$ cat src/rtl/crc_frame_arbiter.sv
// crc_frame_arbiter: round-robin front end that shares one CRC encoder between two byte requesters.
// Optional feature macro: ARB_TIMEOUT_EN adds a WAIT_RES watchdog that returns err[owner] after TIMEOUT cycles.
module crc_frame_arbiter #(
    parameter int DW          = 8,
    parameter int RW          = 32,
    parameter int FRAME_BYTES = 4,
    parameter int TIMEOUT     = 64
) (
    input  logic          clk,
    input  logic          reset,
    input  logic [1:0]    req,
    input  logic [1:0]    push,
    input  logic [DW-1:0] data0,
    input  logic [DW-1:0] data1,
    output logic [1:0]    gnt,
    output logic [1:0]    res_valid,
    output logic [RW-1:0] res_data,
    output logic [1:0]    err,
    output logic          enc_startin,
    output logic          enc_pushin,
    output logic [DW-1:0] enc_datain,
    input  logic          enc_pushout,
    input  logic [RW-1:0] enc_dataout,
    output logic [1:0]    fsm_state
);

    typedef enum logic [1:0] {
        IDLE     = 2'd0,
        FEED     = 2'd1,
        WAIT_RES = 2'd2,
        RESP     = 2'd3
    } state_t;

    localparam logic [2:0] LAST_IDX = 3'(FRAME_BYTES - 1);

    state_t        state;
    state_t        state_n;
    logic          owner;
    logic          owner_n;
    logic          last_owner;
    logic          last_owner_n;
    logic [2:0]    count;
    logic [2:0]    count_n;
    logic [1:0]    gnt_n;
    logic [1:0]    res_valid_n;
    logic [RW-1:0] res_data_n;
    logic          enc_pushin_n;
    logic [DW-1:0] enc_datain_n;

    logic          winner;
    logic [1:0]    owner_onehot;
    logic [1:0]    winner_onehot;
    logic          owner_push;
    logic [DW-1:0] owner_data;

    // On a tie the requester that did not own the previous frame wins.
    assign winner        = (req == 2'b11) ? ~last_owner : req[1];
    assign winner_onehot = winner ? 2'b10 : 2'b01;
    assign owner_onehot  = owner ? 2'b10 : 2'b01;
    assign owner_push    = push[owner];
    assign owner_data    = owner ? data1 : data0;

    // The encoder sees the frame as active exactly on the cycles carrying a byte.
    assign enc_startin = enc_pushin;
    assign fsm_state   = state;

`ifdef ARB_TIMEOUT_EN
    localparam logic [7:0] WDOG_LAST = 8'(TIMEOUT - 1);

    logic [7:0] wdog;
    logic [7:0] wdog_n;
    logic [1:0] err_q;
    logic [1:0] err_n;

    assign err = err_q;
`else
    logic unused_timeout;

    assign unused_timeout = (TIMEOUT == 0);
    assign err            = 2'b00;
`endif

    always_comb begin
        state_n      = state;
        owner_n      = owner;
        last_owner_n = last_owner;
        count_n      = count;
        gnt_n        = gnt;
        res_valid_n  = 2'b00;
        res_data_n   = res_data;
        enc_pushin_n = 1'b0;
        enc_datain_n = enc_datain;
`ifdef ARB_TIMEOUT_EN
        wdog_n       = wdog;
        err_n        = 2'b00;
`endif

        case (state)
            IDLE: begin
                if (req != 2'b00) begin
                    owner_n = winner;
                    gnt_n   = winner_onehot;
                    count_n = 3'd0;
                    state_n = FEED;
                end
            end

            FEED: begin
                if (owner_push) begin
                    enc_pushin_n = 1'b1;
                    enc_datain_n = owner_data;
                    count_n      = count + 3'd1;
                    if (count == LAST_IDX) begin
                        gnt_n   = 2'b00;
                        state_n = WAIT_RES;
`ifdef ARB_TIMEOUT_EN
                        wdog_n  = 8'd0;
`endif
                    end
                end
            end

            WAIT_RES: begin
                if (enc_pushout) begin
                    res_data_n  = enc_dataout;
                    res_valid_n = owner_onehot;
                    state_n     = RESP;
                end
`ifdef ARB_TIMEOUT_EN
                else if (wdog == WDOG_LAST) begin
                    // Give up on the encoder: the owner gets an error instead of a result.
                    err_n        = owner_onehot;
                    last_owner_n = owner;
                    state_n      = IDLE;
                end else begin
                    wdog_n = wdog + 8'd1;
                end
`endif
            end

            RESP: begin
                last_owner_n = owner;
                state_n      = IDLE;
            end

            default: begin
                state_n = IDLE;
            end
        endcase
    end

    always_ff @(posedge clk or posedge reset) begin
        if (reset) begin
            state      <= IDLE;
            owner      <= 1'b0;
            last_owner <= 1'b1;
            count      <= 3'd0;
            gnt        <= 2'b00;
            res_valid  <= 2'b00;
            res_data   <= '0;
            enc_pushin <= 1'b0;
            enc_datain <= '0;
        end else begin
            state      <= state_n;
            owner      <= owner_n;
            last_owner <= last_owner_n;
            count      <= count_n;
            gnt        <= gnt_n;
            res_valid  <= res_valid_n;
            res_data   <= res_data_n;
            enc_pushin <= enc_pushin_n;
            enc_datain <= enc_datain_n;
        end
    end

`ifdef ARB_TIMEOUT_EN
    always_ff @(posedge clk or posedge reset) begin
        if (reset) begin
            wdog  <= 8'd0;
            err_q <= 2'b00;
        end else begin
            wdog  <= wdog_n;
            err_q <= err_n;
        end
    end
`endif

endmodule

$ cat config.mk
export PLATFORM = ihp-sg13g2
export DESIGN_NAME = crc_frame_arbiter
export DESIGN_NICKNAME = d
export VERILOG_FILES = /design/src/rtl/crc_frame_arbiter.sv
export SDC_FILE = /design/constraint.sdc
export NUM_CORES = 1
export LEC_CHECK = 0
export BUFFER_PORTS_ARGS = -buffer_cell sg13g2_buf_1
export CAP_MARGIN = 10
export CORE_MARGIN = 20
export CORE_UTILIZATION = 34
export CTS_BUF_LIST = sg13g2_buf_16
export DETAILED_ROUTE_END_ITERATION = 8
export HOLD_SLACK_MARGIN = 0.05
export PLACE_DENSITY = 0.71
export SYNTH_ARGS = -nofsm -noshare
export SYNTH_HDL_FRONTEND = slang
export SYNTH_SLANG_ARGS = --single-unit
$ cat constraint.sdc
create_clock -name clk -period 2.2 [get_ports clk]
set_input_delay 0.55 -clock clk [delete_from_list [all_inputs] [get_ports clk]]
set_output_delay 0.55 -clock clk [all_outputs]
set_load 0.05 [all_outputs]
==> results of run 1 <==
-- through the flow --
stage,area [um2],utilization [%]
detailed placement,4670,42.4
global placement,4670,42.4
floorplan,4010,-
finish,5100,46.3
global route,5100,46.3
CTS,5100,46.3
-- worst register-to-register path: stages, from the launching register on --
cell and delay (ps):
dfrbpq_1 260, mux2_1 210, nand2_2 70, buf_1 150
buf_1 130, buf_1 160, nand2_1 90, o21ai_1 40
-- power by group --
group,internal (uW),switching [uW],total [uW]
Combinational,371,952,1320
Sequential,1890,144,2040
Clock,600,267,867
-- Yosys cell counts (all sizes together) --
cell type | number | area, um2
buf | 10 | 221
nor3 | 1 | 9.07
o21ai | 18 | 163
tielo | 1 | 7.26
a22oi | 2 | 21.7
a21oi | 8 | 72.6
or2 | 2 | 20.0
nand2b | 3 | 27.2
nand3 | 2 | 18.1
nor2b | 2 | 25.4
nand2 | 15 | 116
mux2 | 33 | 599
dfrbpq | 52 | 2550
and2 | 9 | 81.6
inv | 9 | 49.0
nor2 | 3 | 21.8
-- cell families after synthesis --
kind of cell | count (synthesis) | synth area share [%]
muxes | 33 | 15.0
buffers and inverters | 19 | 6.76
other | 1 | 0.181
AOI/OAI and AO/OA | 28 | 6.44
DFF | 52 | 63.7
and+or+nand+nor | 37 | 7.98
-- layout make-up --
class,instances,area (um2)
fillers,625,5920
clock inverters,4,21.8
clock buffers,9,408
inverters,9,49.0
multi-input cells,98,1180
tie cells,2,14.5
flip-flops and latches,52,2550
repair buffers,121,885
-- layer usage --
layer	track usage, %	routed length [um]	share of wire (%)	vias to the layer above
Metal1	-	-	-	863
Metal2	13.2	4550	56	665
Metal3	8.07	3570	44	6
Metal4	0	30	0.37	0
Metal5	0	0	0	-
-- sequential cells by signal (all words and copies together) (netlist names) --
name,count
count,3
enc_datain,8
enc_pushin,1
fsm_state,2
gnt,2
last_owner,1
owner,1
res_data,32
res_valid,2
-- path summary, 6_finish.rpt --
kind                                             end  slack (ps)                       from
setup / recovery           enc_datain[0]$_DFFE_PP0P_         870                    push[0]
hold / removal             enc_datain[5]$_DFFE_PP0P_         280  enc_datain[5]$_DFFE_PP0P_
setup reg to reg           enc_datain[0]$_DFFE_PP0P_         970          owner$_DFFE_PP0P_
hold reg to reg            enc_datain[5]$_DFFE_PP0P_         280  enc_datain[5]$_DFFE_PP0P_
max in group asynchronous   res_data[22]$_DFFE_PP0P_        1140                      reset
min in group asynchronous    res_data[4]$_DFFE_PP0P_         730                      reset
==> flow_metrics.env, run 1 <==
export IMPL_status="finished clean"
export IMPL_num_tap_cells=0
export IMPL_cts_setup_buffers=0
export IMPL_crit_fanout=8
export IMPL_yosysWarnings=1
export IMPL_path_common_cell="buf_1"
export IMPL_worst_setup_path_start_kind="input pin"
export IMPL_p_leak_uw=0.406
export IMPL_clock_sinks=52
export IMPL_grt_pass1_wl_um=12200
export IMPL_placed_cells=282
export IMPL_worst_setup_path_end_kind="register"
export IMPL_die_height_um=148
export IMPL_postCtsHoldBufs=0
export IMPL_synth_seq_area_share_pct=63.7
export IMPL_final_layout_size_suffix_gt1_share_pct=6.10
export IMPL_finalSetupViolCount=0
export IMPL_cp_depth=8
export IMPL_dp_hpwl_um=6780
export IMPL_tightest_slew_ps=310
export IMPL_dieArea_um2=22000
export IMPL_fin_worst_skew_ps=3.76
export IMPL_cts_buffers=9
export IMPL_syn_area_um2=4000
export IMPL_area_delta_synth_final_pct=27.5
export IMPL_final_antenna_net_count=0
export IMPL_synth_avg_cell_area_um2=23.5
export IMPL_path_delay_family="buffers and inverters"
export IMPL_pin_count=105
export IMPL_grt_max_degree=9
export IMPL_whs_path_depth=2
export IMPL_first_iter_violations=46
export IMPL_final_cell_mix="buf_1, dfrbpq_1, mux2_1"
export IMPL_post_cts_resize_count=0
export IMPL_crit_chain="buf_1 > mux2_1 > nand2_2 > buf_1 > buf_1 > buf_1 > nand2_1 > o21ai_1"
export IMPL_cts_tree="built"
export IMPL_rsz0062_at_grt="no"
export IMPL_hold_ws_ps=284
export IMPL_peakVddDrop_mv=8.88
export IMPL_drv_fanout=0
export IMPL_tns_ps=0
export IMPL_slew_violations=0
export IMPL_drv_cap=0
export IMPL_netlist_instances=170
export IMPL_post_place_ws_ps=704
export IMPL_synth_distinct_cells=21
export IMPL_root_buffer="buf_16"
export IMPL_critPathMaxStageDelay_ps=160
export IMPL_hp_class="reg2reg"
export IMPL_final_common_cell="buf_1"
export IMPL_htree_levels=3
export IMPL_period_share_pct=60.6
export IMPL_globalplace_congestion=0.530
export IMPL_p_per_area_nw_per_um2=829
export IMPL_antenna_diode_count=0
export IMPL_placementRows=27
export IMPL_ys_seq_elements=52
export IMPL_hold_viol_final=0
export IMPL_reg2reg_depth=7
export IMPL_crit_slowest_cell="buf_1"
export IMPL_drtPass1Iterations=4
export IMPL_track_usage_pct=5.16
export IMPL_vias=1534
export IMPL_initial_core_util_pct=36.3
export IMPL_antenna_found_initial=0
export IMPL_slew_limit_headroom_pct=87.6
export IMPL_clk_latency_ps=160
export IMPL_post_route_drc_count=0
export IMPL_cp_arrival_ps=1360
export IMPL_core_area_um2=11000
export IMPL_drt_vias_per_instance=5.20
export IMPL_wl_um=8150
export IMPL_first_global_vias=1714
export IMPL_fin_nets=348
export IMPL_path_buf_inv=4
export IMPL_cp_required_ps=2230
export IMPL_wl_per_cell_um=27.6
export IMPL_p_total_uw=4230
export IMPL_gr_total_overflow=0
export IMPL_ctsLongestPathBuffers=2
export IMPL_fin_crit_ps=1330
export IMPL_layout_cells_non_filler=295
export IMPL_clkTransAtPathRegs_ps=20
export IMPL_fmax_mhz=751
export IMPL_fin_ws_ps=868
export IMPL_crit_type="in2reg"
export IMPL_portBuffers=102
export IMPL_die_width_um=148
Note: power is estimated with default switching activity, not from simulation.
==> run 2: changes to the inputs <==
==> constraint.sdc (replaced) <==
create_clock -name clk -period 1.3 [get_ports clk]
set_input_delay 0.325 -clock clk [delete_from_list [all_inputs] [get_ports clk]]
set_output_delay 0.325 -clock clk [all_outputs]
set_load 0.05 [all_outputs]
==> run 2 against run 1 <==
Net effect:
- routed wire length shrank 3.4%
- sequential power rose by 70%
- global-route usage decreased by 0.19 points
==> flow_metrics.env, run 2 (same netlist as run 1, synthesis figures left out) <==
export IMPL_final_layout_size_suffix_gt1_share_pct=8.47
export IMPL_htree_levels=3
export IMPL_wl_metal3_um=3680
export IMPL_wl_metal4_um=2
export IMPL_cp_arrival_ps=1060
export IMPL_fill_cells=645
export IMPL_fin_nets=348
export IMPL_track_usage_pct=4.96
export IMPL_vias=1519
export IMPL_slew_violations=0
export IMPL_first_iter_violations=56
export IMPL_top_layer_used="Metal4"
export IMPL_drt_metal2_wl_um=4190
export IMPL_placed_cells=282
export IMPL_p_leak_uw=0.399
export IMPL_wl_per_cell_um=26.7
export IMPL_reg_top3="res_data: 32 flops, enc_datain: 8 flops, count: 3 flops"
export IMPL_die_height_um=148
export IMPL_final_cell_mix="buf_1, dfrbpq_1, mux2_1"
export IMPL_min_delay_start="enc_datain[3]$_DFFE_PP0P_"
export IMPL_cts_setup_buffers=0
export IMPL_largest_reg_flops=32
export IMPL_peakVddDrop_mv=10.7
export IMPL_hp_class="reg2reg"
export IMPL_drtPass1Iterations=3
export IMPL_regMostFlops="res_data"
export IMPL_initial_core_util_pct=36.3
export IMPL_wl_um=7870
export IMPL_dp_hpwl_um=6600
export IMPL_grt_max_degree=9
export IMPL_core_area_um2=11000
export IMPL_cp_required_ps=1320
export IMPL_drt_vias_per_instance=5.15
export IMPL_tightest_slew_ps=318
export IMPL_portBuffers=102
export IMPL_final_antenna_net_count=0
export IMPL_cts_buffers=9
export IMPL_crit_fanout=6
export IMPL_multiInputGateArea_um2=1180
export IMPL_drv_fanout=0
export IMPL_fin_crit_ps=1030
export IMPL_num_tap_cells=0
export IMPL_globalplace_congestion=0.532
export IMPL_post_cts_resize_count=0
export IMPL_worst_setup_path_start_kind="register"
export IMPL_status="finished clean"
export IMPL_pin_count=105
export IMPL_die_width_um=148
export IMPL_first_global_vias=1700
export IMPL_worst_setup_path_end_kind="register"
export IMPL_period_share_pct=79.5
export IMPL_antenna_diode_count=0
export IMPL_cts_tree="built"
export IMPL_clkTransAtPathRegs_ps=20
export IMPL_ff2ff_setup_slack_ps=270
export IMPL_drv_cap=0
export IMPL_slew_limit_headroom_pct=87.3
export IMPL_tns_ps=0
export IMPL_grt_pass1_wl_um=11800
export IMPL_r2r_start="owner$_DFFE_PP0P_"
export IMPL_ctsLongestPathBuffers=2
export IMPL_layout_cells_non_filler=295
export IMPL_final_common_cell="buf_1"
export IMPL_clk_latency_ps=160
export IMPL_p_per_area_nw_per_um2=1390
export IMPL_seqCellArea_um2=2550
export IMPL_finalSetupViolCount=0
export IMPL_post_route_drc_count=0
export IMPL_fmax_mhz=967
export IMPL_dieArea_um2=22000
export IMPL_fin_worst_skew_ps=1.24
export IMPL_startpoint="owner$_DFFE_PP0P_"
export IMPL_placementRows=27
export IMPL_hold_viol_final=0
export IMPL_clock_sinks=52
export IMPL_root_buffer="buf_16"
export IMPL_area_delta_synth_final_pct=28.6
export IMPL_rsz0062_at_grt="no"
export IMPL_crit_type="reg2reg"
export IMPL_gr_total_overflow=0
export IMPL_postCtsHoldBufs=0
export IMPL_antenna_found_initial=0
run 2: worst max-delay path, stage by stage, from the launching register on:
cell	delay, ps
dfrbpq_1	260
mux2_1	210
nand2_2	60
buf_1	140
a22oi_1	120
o21ai_1	120
run 2: through the flow:
stage | utilization (%) | area, um2 | setup WS, ps | hold slack [ps] | total power [uW]
floorplan | - | 4010 | 279 | 264 | 5170
global placement | 42.8 | 4720 | 268 | 272 | 5710
detailed placement | 42.8 | 4720 | 182 | 276 | 5760
CTS | 46.7 | 5150 | 244 | 282 | 7250
global route | 46.7 | 5150 | 175 | 299 | 7480
finish | 46.7 | 5150 | 266 | 277 | 7170
run 2: cell type report:
type,count,area share (%)
clock buffer,9,7.93
clock inverter,4,0.423
inverter,9,0.987
multi-input combinational,98,22.8
sequential,52,49.5
tie,2,0.282
timing repair buffer,121,18.0
run 2: routing by layer:
| metal | up-vias | track usage [%] |
|---|---|---|
| Metal5 | - | 0 |
| Metal3 | 2 | 8.10 |
| Metal4 | 0 | 0 |
| Metal1 | 861 | - |
| Metal2 | 656 | 12.2 |
run 2: worst paths after layout:
kind / endpoint / cells past startpoint
max: gnt[1]$_DFFE_PP0P_ / 5
min: enc_datain[3]$_DFFE_PP0P_ / 2
min reg2reg: enc_datain[3]$_DFFE_PP0P_ / 2
min in group asynchronous: res_data[19]$_DFFE_PP0P_ / 2
max in group asynchronous: enc_datain[0]$_DFFE_PP0P_ / 4
max reg2reg: gnt[1]$_DFFE_PP0P_ / 5
run 2: power breakdown:
group	switching (uW)	total, uW	internal (uW)
clock	449	1460	1010
sequential	251	3460	3200
combinational	1610	2250	638
total	2310	7170	4860
==> run 3: changes to the inputs <==
--- a/config.mk
+++ b/config.mk
@@ -12,7 +12,7 @@
 export CTS_BUF_LIST = sg13g2_buf_16
 export DETAILED_ROUTE_END_ITERATION = 8
 export HOLD_SLACK_MARGIN = 0.05
-export PLACE_DENSITY = 0.71
+export PLACE_DENSITY = 0.74
 export SYNTH_ARGS = -nofsm -noshare
 export SYNTH_HDL_FRONTEND = slang
 export SYNTH_SLANG_ARGS = --single-unit
==> constraint.sdc (replaced) <==
create_clock -name clk -period 0.8 [get_ports clk]
set_input_delay 0.2 -clock clk [delete_from_list [all_inputs] [get_ports clk]]
set_output_delay 0.2 -clock clk [all_outputs]
set_load 0.05 [all_outputs]
==> run 3 against run 2 <==
Net effect:
- the flow now finishes with violations (setup timing)
- count of clock-buffer cells in the layout stayed put
- register-to-register slack lost 330 ps
- first-iteration DRC count grew 25%
- die area is the same
- global-route usage up 0.38 points
- critical path type unchanged
- largest cell class unchanged
==> flow_metrics.env, run 3 (same netlist as run 1, synthesis figures left out) <==
export IMPL_status="finished with violations"
export IMPL_failed_checks="setup timing"
export IMPL_stdcell_area_um2=5740
export IMPL_slew_violations=0
export IMPL_drt_metal2_wl_um=5100
export IMPL_drv_fanout=0
export IMPL_gr_total_overflow=0
export IMPL_crit_slowest_cell="dfrbpq_2"
export IMPL_reg2reg_depth=5
export IMPL_fmax_mhz=1160
export IMPL_period_share_pct=107
export IMPL_grt_max_degree=9
export IMPL_rsz0062_at_grt="yes"
export IMPL_portBuffers=102
export IMPL_wl_metal3_um=3370
export IMPL_final_layout_size_suffix_gt1_share_pct=19.5
export IMPL_first_iter_violations=70
export IMPL_crit_fanout=8
export IMPL_die_width_um=148
export IMPL_vias=1602
export IMPL_htree_levels=3
export IMPL_fin_ws_ps=-59.9
export IMPL_p_per_area_nw_per_um2=2150
export IMPL_area_delta_synth_final_pct=43.5
export IMPL_placementRows=27
export IMPL_tightest_slew_ps=246
export IMPL_antenna_found_initial=0
export IMPL_fin_crit_ps=860
export IMPL_cp_depth=5
export IMPL_peakVddDrop_mv=24.7
export IMPL_drt_vias_per_instance=5.04
export IMPL_path_buf_inv=2
export IMPL_place_area_um2=5060
export IMPL_reg_top3="res_data: 32 flops, enc_datain: 8 flops, count: 3 flops"
export IMPL_finalSetupViolCount=37
export IMPL_die_height_um=148
export IMPL_initial_core_util_pct=36.3
export IMPL_ctsLongestPathBuffers=2
export IMPL_final_common_cell="buf_1"
export IMPL_grt_pass1_wl_um=12800
export IMPL_drv_cap=0
export IMPL_cts_buffers=9
export IMPL_clock_sinks=52
export IMPL_wl_per_cell_um=26.8
export IMPL_slew_limit_headroom_pct=90.2
export IMPL_clkTransAtPathRegs_ps=20
export IMPL_cp_arrival_ps=900
export IMPL_dieArea_um2=22000
export IMPL_worst_setup_path_start_kind="register"
export IMPL_largest_reg_flops=32
export IMPL_wl_metal4_um=42
export IMPL_crit_chain="nor2b_2 > nand2_2 > buf_8 > buf_16 > mux2_1"
export IMPL_cp_required_ps=840
export IMPL_num_tap_cells=0
export IMPL_final_cell_mix="buf_1, dfrbpq_1, mux2_1"
export IMPL_whs_path_depth=2
export IMPL_p_leak_uw=0.378
export IMPL_pin_count=105
export IMPL_cts_tree="built"
export IMPL_antenna_diode_count=0
export IMPL_fin_nets=371
export IMPL_clk_latency_ps=160
export IMPL_dp_hpwl_um=6990
export IMPL_post_route_drc_count=0
export IMPL_critPathMaxStageDelay_ps=220
export IMPL_worst_setup_path_end_kind="register"
export IMPL_hold_viol_final=0
export IMPL_final_antenna_net_count=0
export IMPL_core_area_um2=11000
export IMPL_regMostFlops="res_data"
export IMPL_drtPass1Iterations=4
export IMPL_fin_worst_skew_ps=4.13
export IMPL_hp_class="in2reg"
export IMPL_first_global_vias=1787
export IMPL_globalplace_congestion=0.540
export IMPL_crit_type="reg2reg"
export IMPL_track_usage_pct=5.35
export IMPL_root_buffer="buf_16"
export IMPL_path_delay_family="flip-flops"
export IMPL_wl_um=8510
export IMPL_p_total_uw=12300
[run 3: path summary, 6_finish.rpt]
kind,start,endpoint,slack (ps)
setup / recovery,fsm_state[1]$_DFFE_PP0P_,res_data[11]$_DFFE_PP0P_,-60
hold / removal,enc_dataout[21],res_data[21]$_DFFE_PP0P_,230
setup reg to reg,fsm_state[1]$_DFFE_PP0P_,res_data[11]$_DFFE_PP0P_,-60
hold reg to reg,enc_datain[6]$_DFFE_PP0P_,enc_datain[6]$_DFFE_PP0P_,280
max in group asynchronous,reset,res_data[24]$_DFFE_PP0P_,300
min in group asynchronous,reset,res_data[0]$_DFFE_PP0P_,280
[run 3: layer usage]
layer	up-vias	part of all wire, %	track usage (%)
Metal2	686	60	14.6
Metal5	-	0	0
Metal4	0	0.49	0
Metal1	906	-	-
Metal3	10	40	7.63
[run 3: timing repair]
| item | in CTS | in global routing |
|---|---|---|
| pin swaps | 4 | 5 |
| setup buffers | 8 | 2 |
| setup endpoints to repair | 45 | 58 |
| cloned | 0 | 0 |
| gates resized for setup | 11 | 13 |
| hold buffers | 0 | 0 |
[run 3: worst reg2reg max path, stage delays in order (launching register included)]
cell and delay (ps):
dfrbpq_2 220, nor2b_2 130, nand2_2 70, buf_8 110, buf_16 90, mux2_1 130
[run 3: through the flow]
stage          cells  setup WS (ps)  hold WS (ps)  utilization (%)  setup TNS, ps
3_3_place_gp     296          -54.2           271             45.9          -1630
4_1_cts          317          -60.9           213             51.6          -1720
5_1_grt          318           -125           208             52.1          -3880
6_report         318          -59.9           226             52.1          -1750
3_5_place_dp     296          -98.4           276             45.9          -2070
2_1_floorplan    171          -98.7           264                -          -3480
[run 3: area by class of cell]
cell class              instances  area [um2]
tie cells                       2        14.5
inverters                       9        54.4
clock buffers                   9         408
repair buffers                144        1480
multi-input cells              98        1210
clock inverters                 4        21.8
fillers                       599        5280
flip-flops and latches         52        2550
[run 3: power breakdown]
group	switching, uW	total [uW]	internal, uW
Clock	737	2390	1650
Sequential	382	5600	5220
Combinational	2790	4340	1540
Total	3910	12300	8410
